File: config.mk
export PLATFORM = asap7
export DESIGN_NAME = tline_far_end
export DESIGN_NICKNAME = d
export VERILOG_FILES = /design/src/rtl/tline_pkg.sv /design/src/rtl/tline_delay_ram.sv /design/src/rtl/tline_far_end.sv
export SDC_FILE = /design/constraint.sdc
export NUM_CORES = 1
export LEC_CHECK = 0
export ABC_AREA = 1
export BUFFER_PORTS_ARGS = -buffer_cell BUFx4_ASAP7_75t_R
export CAP_MARGIN = 20
export CORE_ASPECT_RATIO = 0.6
export CORE_MARGIN = 1.5
export CORE_UTILIZATION = 55
export CORNER = WC
export DETAILED_ROUTE_END_ITERATION = 6
export PLACE_DENSITY = 0.77
export SLEW_MARGIN = 25
export SYNTH_ARGS = -nofsm -noshare
export SYNTH_HDL_FRONTEND = slang
export SYNTH_HIERARCHICAL = 1
export SYNTH_MINIMUM_KEEP_SIZE = 0
export SYNTH_SLANG_ARGS = --single-unit
File: constraint.sdc
# times in ps, capacitances in fF
create_clock -name clk -period 1420 [get_ports clk]
set_input_delay 213 -clock clk [delete_from_list [all_inputs] [get_ports clk]]
set_output_delay 213 -clock clk [all_outputs]
set_load 5 [all_outputs]
File: src/rtl/tline_pkg.sv
// Shared types and Q1.15 helpers for the transmission-line far-end model.
// Saturation is width-generic so one helper serves every sample width.
package tline_pkg;

   typedef enum logic {
      FILL = 1'b0,
      RUN  = 1'b1
   } state_t;

   localparam int Q15_ONE = 32768;
   localparam int Q15_RND = 16384;

   // Clamp x to the signed range of a w-bit word; caller truncates to w bits.
   function automatic logic signed [63:0] sat_w(input logic signed [63:0] x, input int w);
      logic signed [63:0] hi;
      logic signed [63:0] lo;
      hi = (64'sd1 <<< (w - 1)) - 64'sd1;
      lo = -(64'sd1 <<< (w - 1));
      if (x > hi) begin
         return hi;
      end
      if (x < lo) begin
         return lo;
      end
      return x;
   endfunction

endpackage

File: src/rtl/tline_delay_ram.sv
// Circular sample buffer: combinational read, write on the clock edge, so a
// read and a write in the same beat see the old contents. No reset on storage.
module tline_delay_ram #(
   parameter int W     = 16,
   parameter int DEPTH = 16,
   localparam int AW   = $clog2(DEPTH)
) (
   input  logic          clk,
   input  logic          we,
   input  logic [AW-1:0] waddr,
   input  logic [W-1:0]  wdata,
   input  logic [AW-1:0] raddr,
   output logic [W-1:0]  rdata
);

   logic [W-1:0] mem [DEPTH];

   always_ff @(posedge clk) begin
      if (we) begin
         mem[waddr] <= wdata;
      end
   end

   assign rdata = mem[raddr];

endmodule

File: src/rtl/tline_far_end.sv
// Load end of a lossy line: DELAY-sample delay, Q1.15 attenuation, split into reflected wave and load voltage.
// One output beat per accepted sample, latency 1; in_ready drops only while a held output beat is not drained.
module tline_far_end
   import tline_pkg::*;
#(
   parameter int W     = 16,
   parameter int DELAY = 8,
   parameter int DEPTH = 16,
   parameter int ALPHA = 32767,
   parameter int GAMMA = 0
) (
   input  logic         clk,
   input  logic         rst,
   input  logic         in_valid,
   output logic         in_ready,
   input  logic [W-1:0] in_data,
   output logic         out_valid,
   input  logic         out_ready,
   output logic [W-1:0] out_refl,
   output logic [W-1:0] out_load,
   output logic         filled
);

   localparam int AW = $clog2(DEPTH);
   localparam int PW = W + 17;
   localparam logic signed [PW-1:0] ALPHA_Q = PW'(ALPHA);
   localparam logic signed [PW-1:0] GAMMA_Q = PW'(GAMMA);
   localparam logic signed [PW-1:0] RND_Q   = PW'(Q15_RND);

   if (DELAY < 1 || DELAY >= DEPTH) begin : g_bad_delay
      $error("tline_far_end: DELAY must satisfy 1 <= DELAY < DEPTH");
   end

   state_t               state;
   state_t               state_nxt;
   logic [AW-1:0]        wr_ptr;
   logic [AW-1:0]        rd_ptr;
   logic [AW-1:0]        fill_cnt;
   logic                 accept;
   logic [W-1:0]         ram_q;
   logic signed [W-1:0]  delayed;
   logic signed [W-1:0]  att;
   logic signed [W-1:0]  refl;
   logic signed [W-1:0]  load;
   logic signed [PW-1:0] att_p;
   logic signed [PW-1:0] refl_p;

   assign in_ready = !rst && (!out_valid || out_ready);
   assign accept   = in_valid && in_ready;
   assign rd_ptr   = wr_ptr - AW'(DELAY);
   assign filled   = (state == RUN);

   tline_delay_ram #(.W(W), .DEPTH(DEPTH)) u_ram (
      .clk   (clk),
      .we    (accept),
      .waddr (wr_ptr),
      .wdata (in_data),
      .raddr (rd_ptr),
      .rdata (ram_q)
   );

   always_ff @(posedge clk) begin
      if (rst) begin
         state <= FILL;
      end else begin
         state <= state_nxt;
      end
   end

   // Until DELAY samples are in, buffer slots are stale: the line is at rest.
   always_comb begin
      state_nxt = state;
      delayed   = '0;
      case (state)
         FILL: if (accept && fill_cnt == AW'(DELAY - 1)) state_nxt = RUN;
         RUN:  delayed = ram_q;
         default: state_nxt = FILL;
      endcase
   end

   always_comb begin
      att_p  = PW'(delayed) * ALPHA_Q;
      att    = W'(sat_w(64'((att_p + RND_Q) >>> 15), W));
      refl_p = PW'(att) * GAMMA_Q;
      refl   = W'(sat_w(64'((refl_p + RND_Q) >>> 15), W));
      load   = W'(sat_w(64'(att) + 64'(refl), W));
   end

   always_ff @(posedge clk) begin
      if (rst) begin
         wr_ptr    <= '0;
         fill_cnt  <= '0;
         out_valid <= 1'b0;
         out_refl  <= '0;
         out_load  <= '0;
      end else if (accept) begin
         wr_ptr    <= wr_ptr + AW'(1);
         if (fill_cnt != AW'(DELAY)) begin
            fill_cnt <= fill_cnt + AW'(1);
         end
         out_valid <= 1'b1;
         out_refl  <= refl;
         out_load  <= load;
      end else if (out_ready) begin
         out_valid <= 1'b0;
      end
   end

endmodule
# == Yosys cells after proc, flatten, opt, wreduce, memory -nomap -nowiden ==
# Memories as Yosys holds them, arrays and structs flattened.
# Index checks and enable logic that the tools add are counted.
# word_totals
ff_bits,26
mem_bits_rw,256
inputBits,20
output_inout_bits,35
elab_cells,46
n_memories,1
# op_classes
add_sub_neg,4
mul,1
order_cmp,4
n_eq_ne,2
muxes,21
reduce_logical,8
# memory_table
memory,words,width,rd,rd_ports_with_merged_regs,write_ports,line_no,source
u_ram.mem,16,16,1,0,1,tline_delay_ram.sv:16,logic [W-1:0] mem [DEPTH];
# ops
op,count
$mux W16,9
$add A32 B16 Y33 const B,1
$mul A16 B16 Y32 const B,1
$gt A18 B16 Y1 const B,1
$lt A18 B16 Y1 const B,1
$gt A16 B16 Y1 const B,1
$lt A16 B16 Y1 const B,1
$mux W1,12
$add A4 B1 Y4 const B,2
$eq A4 B3 Y1 const B,1
$ne A4 B4 Y1 const B,1
$sub A4 B4 Y4 const B,1
$logic_and A1 B1 Y1,3
$logic_not A1 Y1,2
$reduce_and A2 Y1,1
$reduce_bool A2 Y1,1
$logic_or A1 B1 Y1,1

# == Logic depth before layout (Yosys ltp) ==
# Gate-level depths: netlist of the first run.
# An unclocked memory read counts as a cell.
# logic_depth
word_depth,15
depth_mapped,36
mapped_depth_nobuf,32

# == Modules after synthesis ==
# Netlist of the first run, hierarchy kept.
# modules_own_cells
mod,n_inst,cells_each,area_each_um2,seq_area_each_um2
tline_delay_ram,1,1423,193.258,74.650
tline_far_end,1,942,103.780,7.582

# == Least setup slack after synthesis of the first run ==
# No wires, ideal clock.
# synth_path
kind,reg2reg
start,register wr_ptr[2]
end,register out_load[13]
setup_time_ps,29.9
arrival_ps,1519.1
t_required_ps,1390.1
setup_slack_ps,-129.0
stages_incl_launch_ff,33
path_buffers,2
period_less_slack_ps,1549.0
path_cell_list,DFFHQNx1 -> INVx1 -> BUFx3 -> INVx2 -> BUFx3 -> AOI21x1 -> OAI21x1 -> NAND2x1 -> NAND2x2 -> INVx1 -> NOR2x1 -> INVx1 -> NOR2x1 -> INVx1 -> AND2x2 -> INVx1 -> FAx1 -> INVx1 -> FAx1 -> INVx1 -> FAx1 -> XOR2x2 -> FAx1 -> XOR2x2 -> AO21x1 -> AO21x1 -> INVx1 -> NOR2x1 -> OR3x1 -> AO21x1 -> AO31x2 -> XOR2x1 -> AOI21x1
# synth_via
elab_chain_cells,15
word_cells_on_any_way,21
cone_classes,add/sub: 2; mul: 1; order compare: 4; mux: 13; memory: 1
# synth_lines
item,line_no,source
"start, declared",tline_far_end.sv:36,logic [AW-1:0] wr_ptr;
"start signal, assigned",tline_far_end.sv:97,wr_ptr <= wr_ptr + AW'(1);
$sub A4 B4 Y4 (*),tline_far_end.sv:50,assign rd_ptr = wr_ptr - AW'(DELAY);
named net rd_ptr[2],tline_far_end.sv:37,logic [AW-1:0] rd_ptr;
$mem_v2 Z16 W16 (*),n/a,
named net ram_q[15],tline_far_end.sv:40,logic [W-1:0] ram_q;
$mux W16 (*),tline_far_end.sv:74,case (state)
$mul A16 B16 Y32 (*),tline_far_end.sv:82,att_p = PW'(delayed) * ALPHA_Q;
$add A32 B16 Y33 (*),tline_far_end.sv:83,"att = W'(sat_w(64'((att_p + RND_Q) >>> 15), W));"
$lt A18 B16 Y1,tline_pkg.sv:22,if (x < lo) begin
$mux W1 (2 in series),tline_pkg.sv:22,
$mux W16,tline_pkg.sv:25,return x;
$mux W16 (*),tline_pkg.sv:22,
$lt A16 B16 Y1,tline_pkg.sv:22,
$mux W1 (2 in series),tline_pkg.sv:22,
$mux W16,tline_pkg.sv:25,
$mux W16 (*),tline_pkg.sv:22,
"end signal, assigned",tline_far_end.sv:103,out_load <= load;
"end, declared",tline_far_end.sv:20,"output logic [W-1:0] out_load,"
# Mark *: on every way through the listed nets, which the timed path passes. The rest lies on a longest branch. The select of a mux whose other input is x is not followed.
# A chain may end at the register's enable or synchronous reset.

# == Worst setup path in the final report of the first run ==
# layout_path
start,register wr_ptr[0]
end,register out_load[13]
# The elaborated chain is that of the path after synthesis.

==> results.txt, run 1 <==
----------------------------------------------------
[Status]
  Run status ... finished with violations
  Violated checks ... setup timing

[Clocking]
  Clock Pin Slew Worst Setup and Hold Paths ... 27 ps
  Number of H-tree levels ... 1
  CTS root buf ... BUFx8
  Number of clock sinks ... 282
  TritonCTS clock tree ... built
  Clock latency at the later pin of the worst-skew pair ... 124 ps
  Number of buffers added by the clock tree synthesis step ... 17
  Clock buffer depth ... 3

[GRT]
  Pin count of the biggest net entering global routing ... 33
  First-pass GRT wire length ... 9790 um
  Overflow left after global routing ... 0
  GRT Overall Usage ... 11.0%
  Via count of the first global-routing pass ... 18,172

[Worst setup path]
  Buffers and inverters on the worst path ... 10
  Kind of cell adding the most delay to the critical path ... adder cells
  Required @ worst endpoint ... 1516 ps
  Critical Path Sink Type ... flip-flop
  Delay of the slowest cell on the worst path ... 125 ps
  Critical path class ... reg2reg
  Worst-path cell with the longest stage delay ... FAx1
  Critical path launch point type ... flip-flop
  Arr. time, crit path ... 1524 ps
  CP Max Fanout ... 5

[Synthesis]
  Synth top area cells ... DFFHQNx1 (28%), NAND2x1 (11%), OAI21x1 (10%), FAx1 (7.8%), AOI21x1 (7.7%)
  Number of distinct standard cells referenced by the synthesized netlist ... 44
  Share of async-settable or async-resettable flops after synthesis ... 0%
  Cell type with the largest total area after synthesis ... DFFHQNx1
  Synthesis Warnings ... 33
  Prevailing post-synth register cell ... DFFHQNx1
  Top cells by instance count after synthesis ... NAND2x1 (374), DFFHQNx1 (282), INVx1 (265)
  Synthesized flop and latch total ... 282
  Mapped Avg Cell Area ... 0.126 um^2
  Synthesized cell area ... 297 um^2
  Portion of the post-synthesis area used by sequential elements ... 27.7%
  Post-Synthesis Cells ... 2,365
  Yosys top cell area share ... 27.7%
  Most frequent cell after synthesis ... NAND2x1

[Layout]
  Diodes inserted ... 0
  Layout filler cell count ... 2,609
  Final core utilization ... 59.3%
  Share of cells above drive strength 1 ... 28.5%
  Net count of the finished layout ... 2,605
  Layout overhead on the synthesized area ... 6.70%
  Count of non-filler cells in the finished layout ... 2,647
  Non-Filler Cell Area, Final ... 317 um^2

[Floorplan]
  Starting Density ... 55.6%
  Top-level I/O count ... 55
  Die Footprint ... 693 um^2
  Die X ... 33.0 um
  Placeable core region ... 534 um^2
  Die boundary height ... 21.0 um
  Number of placement rows ... 66

[Timing]
  Number of max-slew violations in the final report ... 0
  Worst Max-Slew Pin Slew ... 242 ps
  Achievable frequency ... 0.701 GHz
  Min cycle time layout ... 1427 ps
  TNS Setup ... -12.9 ps
  Final setup skew ... 13.6 ps
  Hold Fails Final Rpt ... 0
  Final-layout worst hold slack ... 75.4 ps
  RSZ-0062 raised after global routing ... true
  Slew HR ... 24.4%
  Final setup margin ... -7.40 ps
  Final setup viols ... 3
  Part of the cycle the worst path needs ... 101%

[Route]
  Post-detailed-routing wire length ... 6350 um
  Drt first-iter violations ... 277
  Count of vias placed by the detailed router ... 19,984
  Routed wire length per instance ... 2.40 um
  Remaining DRCs ... 0
  Antenna Violating Nets Remaining ... 0
  Pre-Repair DR Iteration Count ... 4
  Routed vias/inst ... 7.55

[Place]
  Routability cong. ... 0.638
  DP Cell Count ... 2,535
  Port Buffers ... 38
  Placed cell area ... 300 um^2
  Post-DP HPWL ... 4610 um

[Pwr]
  Peak VDD IR ... 0.835 mV
  Power density normalized to cell area ... 1270 nW/um^2
  Leakage power ... 4.63 uW

[Hold path]
  Min-Delay Path Class ... reg2reg

[Job]
  Number of violations of the max-capacitance limit ... 0

----------------------------------------------------
-- worst reg2reg max path: cells and delay by family, from the launching register on --
family	cells	stage delay, ps
fa+ha+maj	5	433
flops	1	99
compound gates	9	325
buf+inv	10	374
xor+xnor	1	39
simple gates	5	130
-- report_power, final --
group | switching (uW) | internal, uW | leakage (uW) | total (uW)
Combinational | 31.1 | 23.5 | 3.59 | 58.2
Clock | 66.9 | 65.3 | 0.128 | 132
Sequential | 8.99 | 204 | 0.908 | 214
Total | 107 | 292 | 4.63 | 404
-- final cells by class --
cell class	instances	area (um^2)	share of cell area (%)
Tap cell	166	4.84	1.53
Tie cell	16	0.700	0.221
Inverter	274	12.8	4.03
Sequential cell	282	82.3	26.0
Multi-Input combinational cell	1626	185	58.5
Timing Repair Buffer	254	24.7	7.80
Clock inverter	6	0.802	0.253
Clock buffer	23	5.58	1.76
-- per-stage QoR --
step / worst slack (ps) / total power (uW)
after floorplan: 5.73 / 268
after global placement: -62.5 / 273
after detailed placement: -63.7 / 274
after CTS: 0.719 / 402
after global routing: -59.2 / 413
final: -7.40 / 404
-- routing by layer --
metal  vias to the layer above  GRT usage (%)  wire length (um)  part of all wire (%)
M7                           -              0                 0                     0
M6                           0              0                 0                     0
M5                           0           1.05                94                   1.5
M4                         106           3.38               910                    14
M3                        1336           20.1              2820                    44
M2                       11168           29.1              2530                    40
M1                        7374              -                 -                     -
-- kinds of logic (layout without fill, tap and decap cells) --
logic type	Yosys count	in the layout	share of synthesized area [%]
simple gates	705	705	21.9
xor+xnor	129	129	7.02
fa+ha+maj	119	119	8.05
compound gates	673	673	25.2
buf+inv	456	557	10.2
flops	282	282	27.7
other cells	1	16	0.0147
-- sequential cells by signal, summed over array words and instances (netlist names) --
name	cells
out_valid	1
filled	1
out_load	16
wr_ptr	4
fill_cnt	4
u_ram/mem	256
-- worst paths after layout --
kind	end	start	depth (start not counted)	slack [ps]
max	out_load[13]	wr_ptr[0]	30	-7
min	u_ram/mem[10][3]	u_ram/mem[10][3]	1	75
max reg2reg	out_load[13]	wr_ptr[0]	30	-7
min reg2reg	u_ram/mem[10][3]	u_ram/mem[10][3]	1	75
-- cell usage in the layout, fill, tap and decap left out, drive strengths merged, types with 4 or more instances in the layout --
cell type,n
INV,279
OA21,100
AND2,108
NAND2,393
TIELO,16
OR2,5
OR3,5
NAND3,6
AND4,4
MAJ,5
OAI21,262
NOR2,149
AOI21,197
XOR2,99
AND3,32
AO21,94
FA,114
BUF,277
XNOR2,30
AO32,10
DFFHQN,282
-- what timing repair did --
| action | in CTS | in global routing |
|---|---|---|
| hold buffers | 0 | 0 |
| pin swaps | 70 | 98 |
| cloned | 1 | 1 |
| gates resized for setup | 44 | 48 |
| setup endpoints to repair | 12 | 15 |
| setup buffers | 40 | 41 |
Note: power is estimated with default switching activity, not from simulation.
==> inputs of run 2 (changes only) <==
Settings changed: SYNTH_HIERARCHICAL 1 to not set, SYNTH_MINIMUM_KEEP_SIZE 0 to not set.
==> run 2 against run 1 <==
The run still ends with setup timing unresolved. Combinational power grew 14%. Clock power grew 8%. Worst hold slack gained 15 ps. Highest routed layer is now M6.
==> results.txt, run 2 <==
----------------------------------------------------
[Status]
  Run status ... finished with violations
  Violated checks ... setup timing

[Clocking]
  CTS root buf ... BUFx8
  Clock Pin Slew Worst Setup and Hold Paths ... 25 ps
  Clock buffer depth ... 3
  Number of buffers added by the clock tree synthesis step ... 17
  Number of clock sinks ... 282
  TritonCTS clock tree ... built
  Number of H-tree levels ... 1
  Clock latency at the later pin of the worst-skew pair ... 129 ps

[Worst setup path]
  Kind of cell adding the most delay to the critical path ... adder cells
  Delay of the slowest cell on the worst path ... 98 ps
  Arr. time, crit path ... 1622 ps
  Critical path launch point type ... flip-flop
  Critical path class ... reg2reg
  CP Max Fanout ... 8
  Critical Path Sink Type ... flip-flop
  Register-to-register path setup slack ... -95 ps
  Worst-path cell with the longest stage delay ... FAx1
  Buffers and inverters on the worst path ... 9
  Required @ worst endpoint ... 1527 ps

[Floorplan]
  Placeable core region ... 489 um^2
  Die Footprint ... 643 um^2
  Die X ... 31.8 um
  Top-level I/O count ... 55
  Die boundary height ... 20.3 um
  Number of placement rows ... 63
  Starting Density ... 55.9%

[Synthesis]
  Prevailing post-synth register cell ... DFFHQNx1
  Share of async-settable or async-resettable flops after synthesis ... 0%
  Synthesized flop and latch total ... 282
  Mapped Avg Cell Area ... 0.122 um^2
  Most frequent cell after synthesis ... NOR2x1
  Synth top area cells ... DFFHQNx1 (30%), NOR2x1 (12%), AO21x1 (10%), FAx1 (9.8%), INVx1 (5.8%)
  Synthesized cell area ... 273 um^2
  Yosys top cell area share ... 30.1%
  Top cells by instance count after synthesis ... NOR2x1 (363), INVx1 (361), AO21x1 (317)
  Synthesis Warnings ... 1
  Post-Synthesis Cells ... 2,243
  Portion of the post-synthesis area used by sequential elements ... 30.1%
  Number of distinct standard cells referenced by the synthesized netlist ... 40
  Cell type with the largest total area after synthesis ... DFFHQNx1

[Route]
  Routed vias/inst ... 7.47
  Routed wl M4 ... 1200 um
  Pre-Repair DR Iteration Count ... 4
  Count of vias placed by the detailed router ... 20,135
  Detailed-routing wirelength on M2 ... 2320 um
  Post-detailed-routing wire length ... 6350 um
  Routed wire length per instance ... 2.36 um
  Wire length on M3 ... 2710 um
  Highest signal layer in the routed design ... M6
  Antenna Violating Nets Remaining ... 0
  Remaining DRCs ... 0
  Drt first-iter violations ... 492

[Layout]
  Seq. cell area ... 82.3 um^2
  Most common cell after layout, fill and taps aside ... NOR2x1
  Area of the multi-input gates ... 164 um^2
  Share of cells above drive strength 1 ... 26.2%
  Diodes inserted ... 0
  Largest register FFs ... 256
  Layout overhead on the synthesized area ... 13.6%
  Layout filler cell count ... 2,331
  Net count of the finished layout ... 2,678
  Registers with the most flip-flops ... u_ram.mem: 256 flops, out_load: 16 flops
  Final core utilization ... 63.5%
  Commonest cells after routing, fill and taps aside ... NOR2x1 (360), INVx1 (356), AO21x1 (317)
  Reg with most FFs ... u_ram.mem

[Hold path]
  Min-Delay Path Class ... reg2reg

[Pwr]
  Peak VDD IR ... 1.12 mV
  Power density normalized to cell area ... 1370 nW/um^2
  Leakage power ... 4.63 uW

[GRT]
  First-pass GRT wire length ... 9790 um
  Pin count of the biggest net entering global routing ... 32
  Overflow left after global routing ... 0
  Via count of the first global-routing pass ... 18,281
  GRT Overall Usage ... 11.8%

[Timing]
  Final setup skew ... 14.0 ps
  Final setup viols ... 15
  Final-layout worst hold slack ... 90.0 ps
  RSZ-0062 raised after global routing ... true
  Min cycle time layout ... 1515 ps
  Final setup margin ... -95.0 ps
  TNS Setup ... -1003 ps
  Worst Max-Slew Pin Slew ... 225 ps
  Part of the cycle the worst path needs ... 107%
  Achievable frequency ... 0.660 GHz
  Hold Fails Final Rpt ... 0
  Slew HR ... 29.6%
  Number of max-slew violations in the final report ... 0

[Place]
  Setup slack after placement ... -152 ps
  Port Buffers ... 38
  Routability cong. ... 0.641
  Post-DP HPWL ... 4920 um

[Job]
  Number of violations of the max-capacitance limit ... 0

----------------------------------------------------
## run 2: routing by layer
metal,up-vias,track usage [%]
M1,7413,-
M2,10977,30.5
M3,1620,21.0
M4,119,5.28
M5,6,1.36
M6,0,0
M7,-,0
## run 2: final cells by class
type | count | area share (%)
multi-input combinational | 1456 | 53.0
sequential | 282 | 26.5
timing repair buffer | 383 | 11.0
inverter | 370 | 5.34
clock buffer | 22 | 1.92
tap | 158 | 1.49
clock inverter | 6 | 0.447
tie | 16 | 0.226
timing repair inverter | 1 | 0.0282
## run 2: final timing paths
kind,startpoint,to,cells past startpoint
worst max-delay path,wr_ptr[0],out_load[13],32
worst min-delay path,fill_cnt[1],fill_cnt[1],1
worst max register to register,wr_ptr[0],out_load[13],32
worst min register to register,fill_cnt[1],fill_cnt[1],1
## run 2: metrics by stage
step	instances	total power (uW)	area [um^2]
2_1_floorplan	2258	275	275
3_3_place_gp	2603	286	295
3_5_place_dp	2620	287	298
4_1_cts	2679	425	309
5_1_grt	2694	434	310
6_report	2694	425	310
## run 2: kinds of logic (layout without fill, tap and decap cells)
family	count (synthesis)	in the layout	share of synthesized area (%)
AND/OR/NAND/NOR	565	565	18.3
AO/OA/AOI/OAI	661	661	26.0
other	1	16	0.0160
adder cells (fa/ha/maj)	134	134	9.94
XOR/XNOR	96	96	5.64
flip-flops	282	282	30.1
buffers and inverters	504	782	9.93
## run 2: power breakdown
part / leakage (uW) / switching, uW / internal [uW]
logic: 3.56 / 32.4 / 30.3
clock network: 0.143 / 69.4 / 72.0
registers: 0.919 / 10.4 / 206
## run 2: what timing repair did
item | 4_1_cts | 5_1_grt
hold endpoints to repair | 0 | 0
gates cloned | 1 | 0
pin swaps | 40 | 41
endpoints found under the setup margin | 15 | 15
gates resized for setup | 26 | 5
setup buffers | 31 | 12
hold buffers | 0 | 0
==> inputs of run 3 (changes only) <==
Settings changed: CELL_PAD_IN_SITES_DETAIL_PLACEMENT set to 0, CELL_PAD_IN_SITES_GLOBAL_PLACEMENT set to 1, CORE_UTILIZATION 55 to 46, PLACE_DENSITY 0.77 to not set, PLACE_DENSITY_LB_ADDON set to 0.1.
==> run 3 against run 2 <==
The flow still finishes with violations (setup timing). Non-clock buffer count grew 23. First-iteration DRC count shrank 12%. Combinational power grew 0.6%. Maximum frequency shrank 1.3%. Sequential cell count is the same. Wire length grew 8.0%. Power shrank 0.74%. Critical path type unchanged.
==> results.txt, run 3 (synthesized netlist as in run 2, its figures left out) <==
----------------------------------------------------
[Clocking]
  Clock latency at the later pin of the worst-skew pair ... 130 ps
  TritonCTS clock tree ... built
  Number of H-tree levels ... 1
  Number of buffers added by the clock tree synthesis step ... 17
  CTS root buf ... BUFx8
  Clock Pin Slew Worst Setup and Hold Paths ... 26 ps
  Number of hold buffers added after cts ... 0
  Clock buffer depth ... 3
  Number of clock sinks ... 282

[Worst setup path]
  Required @ worst endpoint ... 1527 ps
  Kind of cell adding the most delay to the critical path ... adder cells
  Dominant cell type by count on the critical path ... FAx1
  Register-to-register path setup slack ... -115 ps
  Buffers and inverters on the worst path ... 11
  Critical path launch point type ... flip-flop
  Critical Path Sink Type ... flip-flop
  Count of cells along the worst register-to-register path ... 33
  Worst-path cell with the longest stage delay ... FAx1
  Crit Reg-Reg Startpoint ... wr_ptr[1]
  Arr. time, crit path ... 1643 ps
  Critical path class ... reg2reg
  Worst R2R End ... out_load[13]
  CP Max Fanout ... 5
  Delay of the slowest cell on the worst path ... 105 ps

[Layout]
  Most common cell after layout, fill and taps aside ... NOR2x1
  Seq. cell area ... 82.3 um^2
  Diodes inserted ... 0
  Non-Filler Cell Area, Final ... 312 um^2
  Layout filler cell count ... 3,180
  Share of cells above drive strength 1 ... 27.0%
  Registers with the most flip-flops ... u_ram.mem: 256 flops, out_load: 16 flops
  Layout overhead on the synthesized area ... 14.1%
  Largest register FFs ... 256
  Reg with most FFs ... u_ram.mem
  Net count of the finished layout ... 2,700
  Count of non-filler cells in the finished layout ... 2,733
  Area of the multi-input gates ... 164 um^2
  Commonest cells after routing, fill and taps aside ... NOR2x1 (360), INVx1 (354), AO21x1 (316)

[Pwr]
  Peak VDD IR ... 0.894 mV
  Power share of the clock group ... 32.7%
  Leakage power ... 4.65 uW
  Gate power share ... 15.8%
  Share of total power consumed by net switching ... 26.3%
  Net Sw Power ... 111 uW
  Int Power ... 306 uW
  Sequential share of power ... 51.5%
  Power density normalized to cell area ... 1350 nW/um^2

[Floorplan]
  Die Footprint ... 753 um^2
  Placeable core region ... 586 um^2
  Number of placement rows ... 69
  Die X ... 34.5 um
  Die boundary height ... 21.9 um
  Top-level I/O count ... 55
  Starting Density ... 46.6%

[GRT]
  First-pass GRT wire length ... 10,200 um
  Overflow left after global routing ... 0
  GRT Overall Usage ... 10.7%
  Pin count of the biggest net entering global routing ... 33
  Via count of the first global-routing pass ... 17,436

[Place]
  Port Buffers ... 38
  DP Cell Count ... 2,649
  Placed cell area ... 298 um^2
  Post-DP HPWL ... 5200 um
  Routability cong. ... 0.616

[Timing]
  Hold Fails Final Rpt ... 0
  Slew HR ... 35.8%
  Worst Max-Slew Pin Slew ... 205 ps
  RSZ-0062 raised after global routing ... true
  Final setup viols ... 15
  Number of max-slew violations in the final report ... 0
  Achievable frequency ... 0.651 GHz
  Part of the cycle the worst path needs ... 108%
  Final setup margin ... -115 ps
  Final setup skew ... 16.2 ps
  Min cycle time layout ... 1535 ps

[Status]
  Violated checks ... setup timing
  Run status ... finished with violations

[Route]
  Post-detailed-routing wire length ... 6860 um
  Count of vias placed by the detailed router ... 20,143
  Routed vias/inst ... 7.37
  Drt first-iter violations ... 431
  Routed wire length per instance ... 2.51 um
  Remaining DRCs ... 0
  Pre-Repair DR Iteration Count ... 4
  Antenna Violating Nets Remaining ... 0

[Job]
  Number of violations of the max-capacitance limit ... 0

[Hold path]
  Cell depth of the worst min-delay path ... 1
  Min-Delay Path Class ... reg2reg
  Startpoint of the worst hold path ... fill_cnt[1]
  Hold Path Sink ... fill_cnt[1]

----------------------------------------------------
## run 3: cell count changes in the layout (fill, tap and decap cells not counted), moves of 3 or more
cell    before  now
BUFx2      238  255
BUFx10       9    5
INVx3        2    5
BUFx3       50   64
## run 3: area by class of cell
class / instances / area share [%]
multi-input cells: 1456 / 52.7
flip-flops and latches: 282 / 26.4
repair buffers: 406 / 11.5
inverters: 370 / 5.32
clock buffers: 24 / 1.90
well taps: 173 / 1.62
clock inverters: 6 / 0.332
tie cells: 16 / 0.225
## run 3: worst reg2reg max path: cells and delay by family, from the launching register on
kind	cells	stage delay [ps]
AOI/OAI and AO/OA	8	235
xor gates and xnor gates	2	99
adders and majority gates	6	468
buffers and inverters	11	383
DFF	1	102
and+or+nand+nor	6	229
## run 3: what timing repair did
item,in CTS,in global routing
endpoints found under the setup margin,15,15
gates resized for setup,39,13
gates cloned,1,0
setup buffers,32,19
hold endpoints to repair,0,0
pin swaps,44,37
## run 3: how the worst max path moves through the flow
stage | startpoint | endpoint | slack [ps] | cells past startpoint
floorplan | wr_ptr[1] | out_load[13] | -192 | 35
global placement | wr_ptr[1] | out_load[13] | -141 | 30
detailed placement | wr_ptr[1] | out_load[13] | -154 | 30
CTS | wr_ptr[1] | out_load[13] | -92 | 33
global route | wr_ptr[1] | out_load[13] | -152 | 34
finish | wr_ptr[1] | out_load[13] | -115 | 33
## run 3: metrics by stage
| stage | setup WS, ps | total power, uW | utilization, % | hold WS (ps) | TNS [ps] |
|---|---|---|---|---|---|
| floorplan | -192 | 275 | - | 83.1 | -2001 |
| global placement | -141 | 287 | 50.8 | 85.8 | -1429 |
| detailed placement | -154 | 288 | 51.0 | 88.6 | -1628 |
| CTS | -92.5 | 422 | 52.9 | 88.7 | -915 |
| global route | -152 | 432 | 53.2 | 91.5 | -1767 |
| finish | -115 | 422 | 53.2 | 89.8 | -1037 |
## run 3: power groups by stage
| stage | Clock, uW | Combinational [uW] | Sequential, uW |
|---|---|---|---|
| finish | 138 | 66.7 | 217 |
| global route | 144 | 69.8 | 218 |
| CTS | 139 | 66.4 | 217 |
| detailed placement | 0 | 64.4 | 223 |
| global placement | 0 | 63.7 | 223 |
| floorplan | 0 | 52.7 | 222 |
## run 3: metal layers
layer,GRT usage [%],wire length (um),vias up
M1,-,-,7459
M2,31.0,3190,11416
M3,17.2,2680,1192
M4,3.70,907,74
M5,0.904,86,2
M6,0,0,0
M7,0,0,-
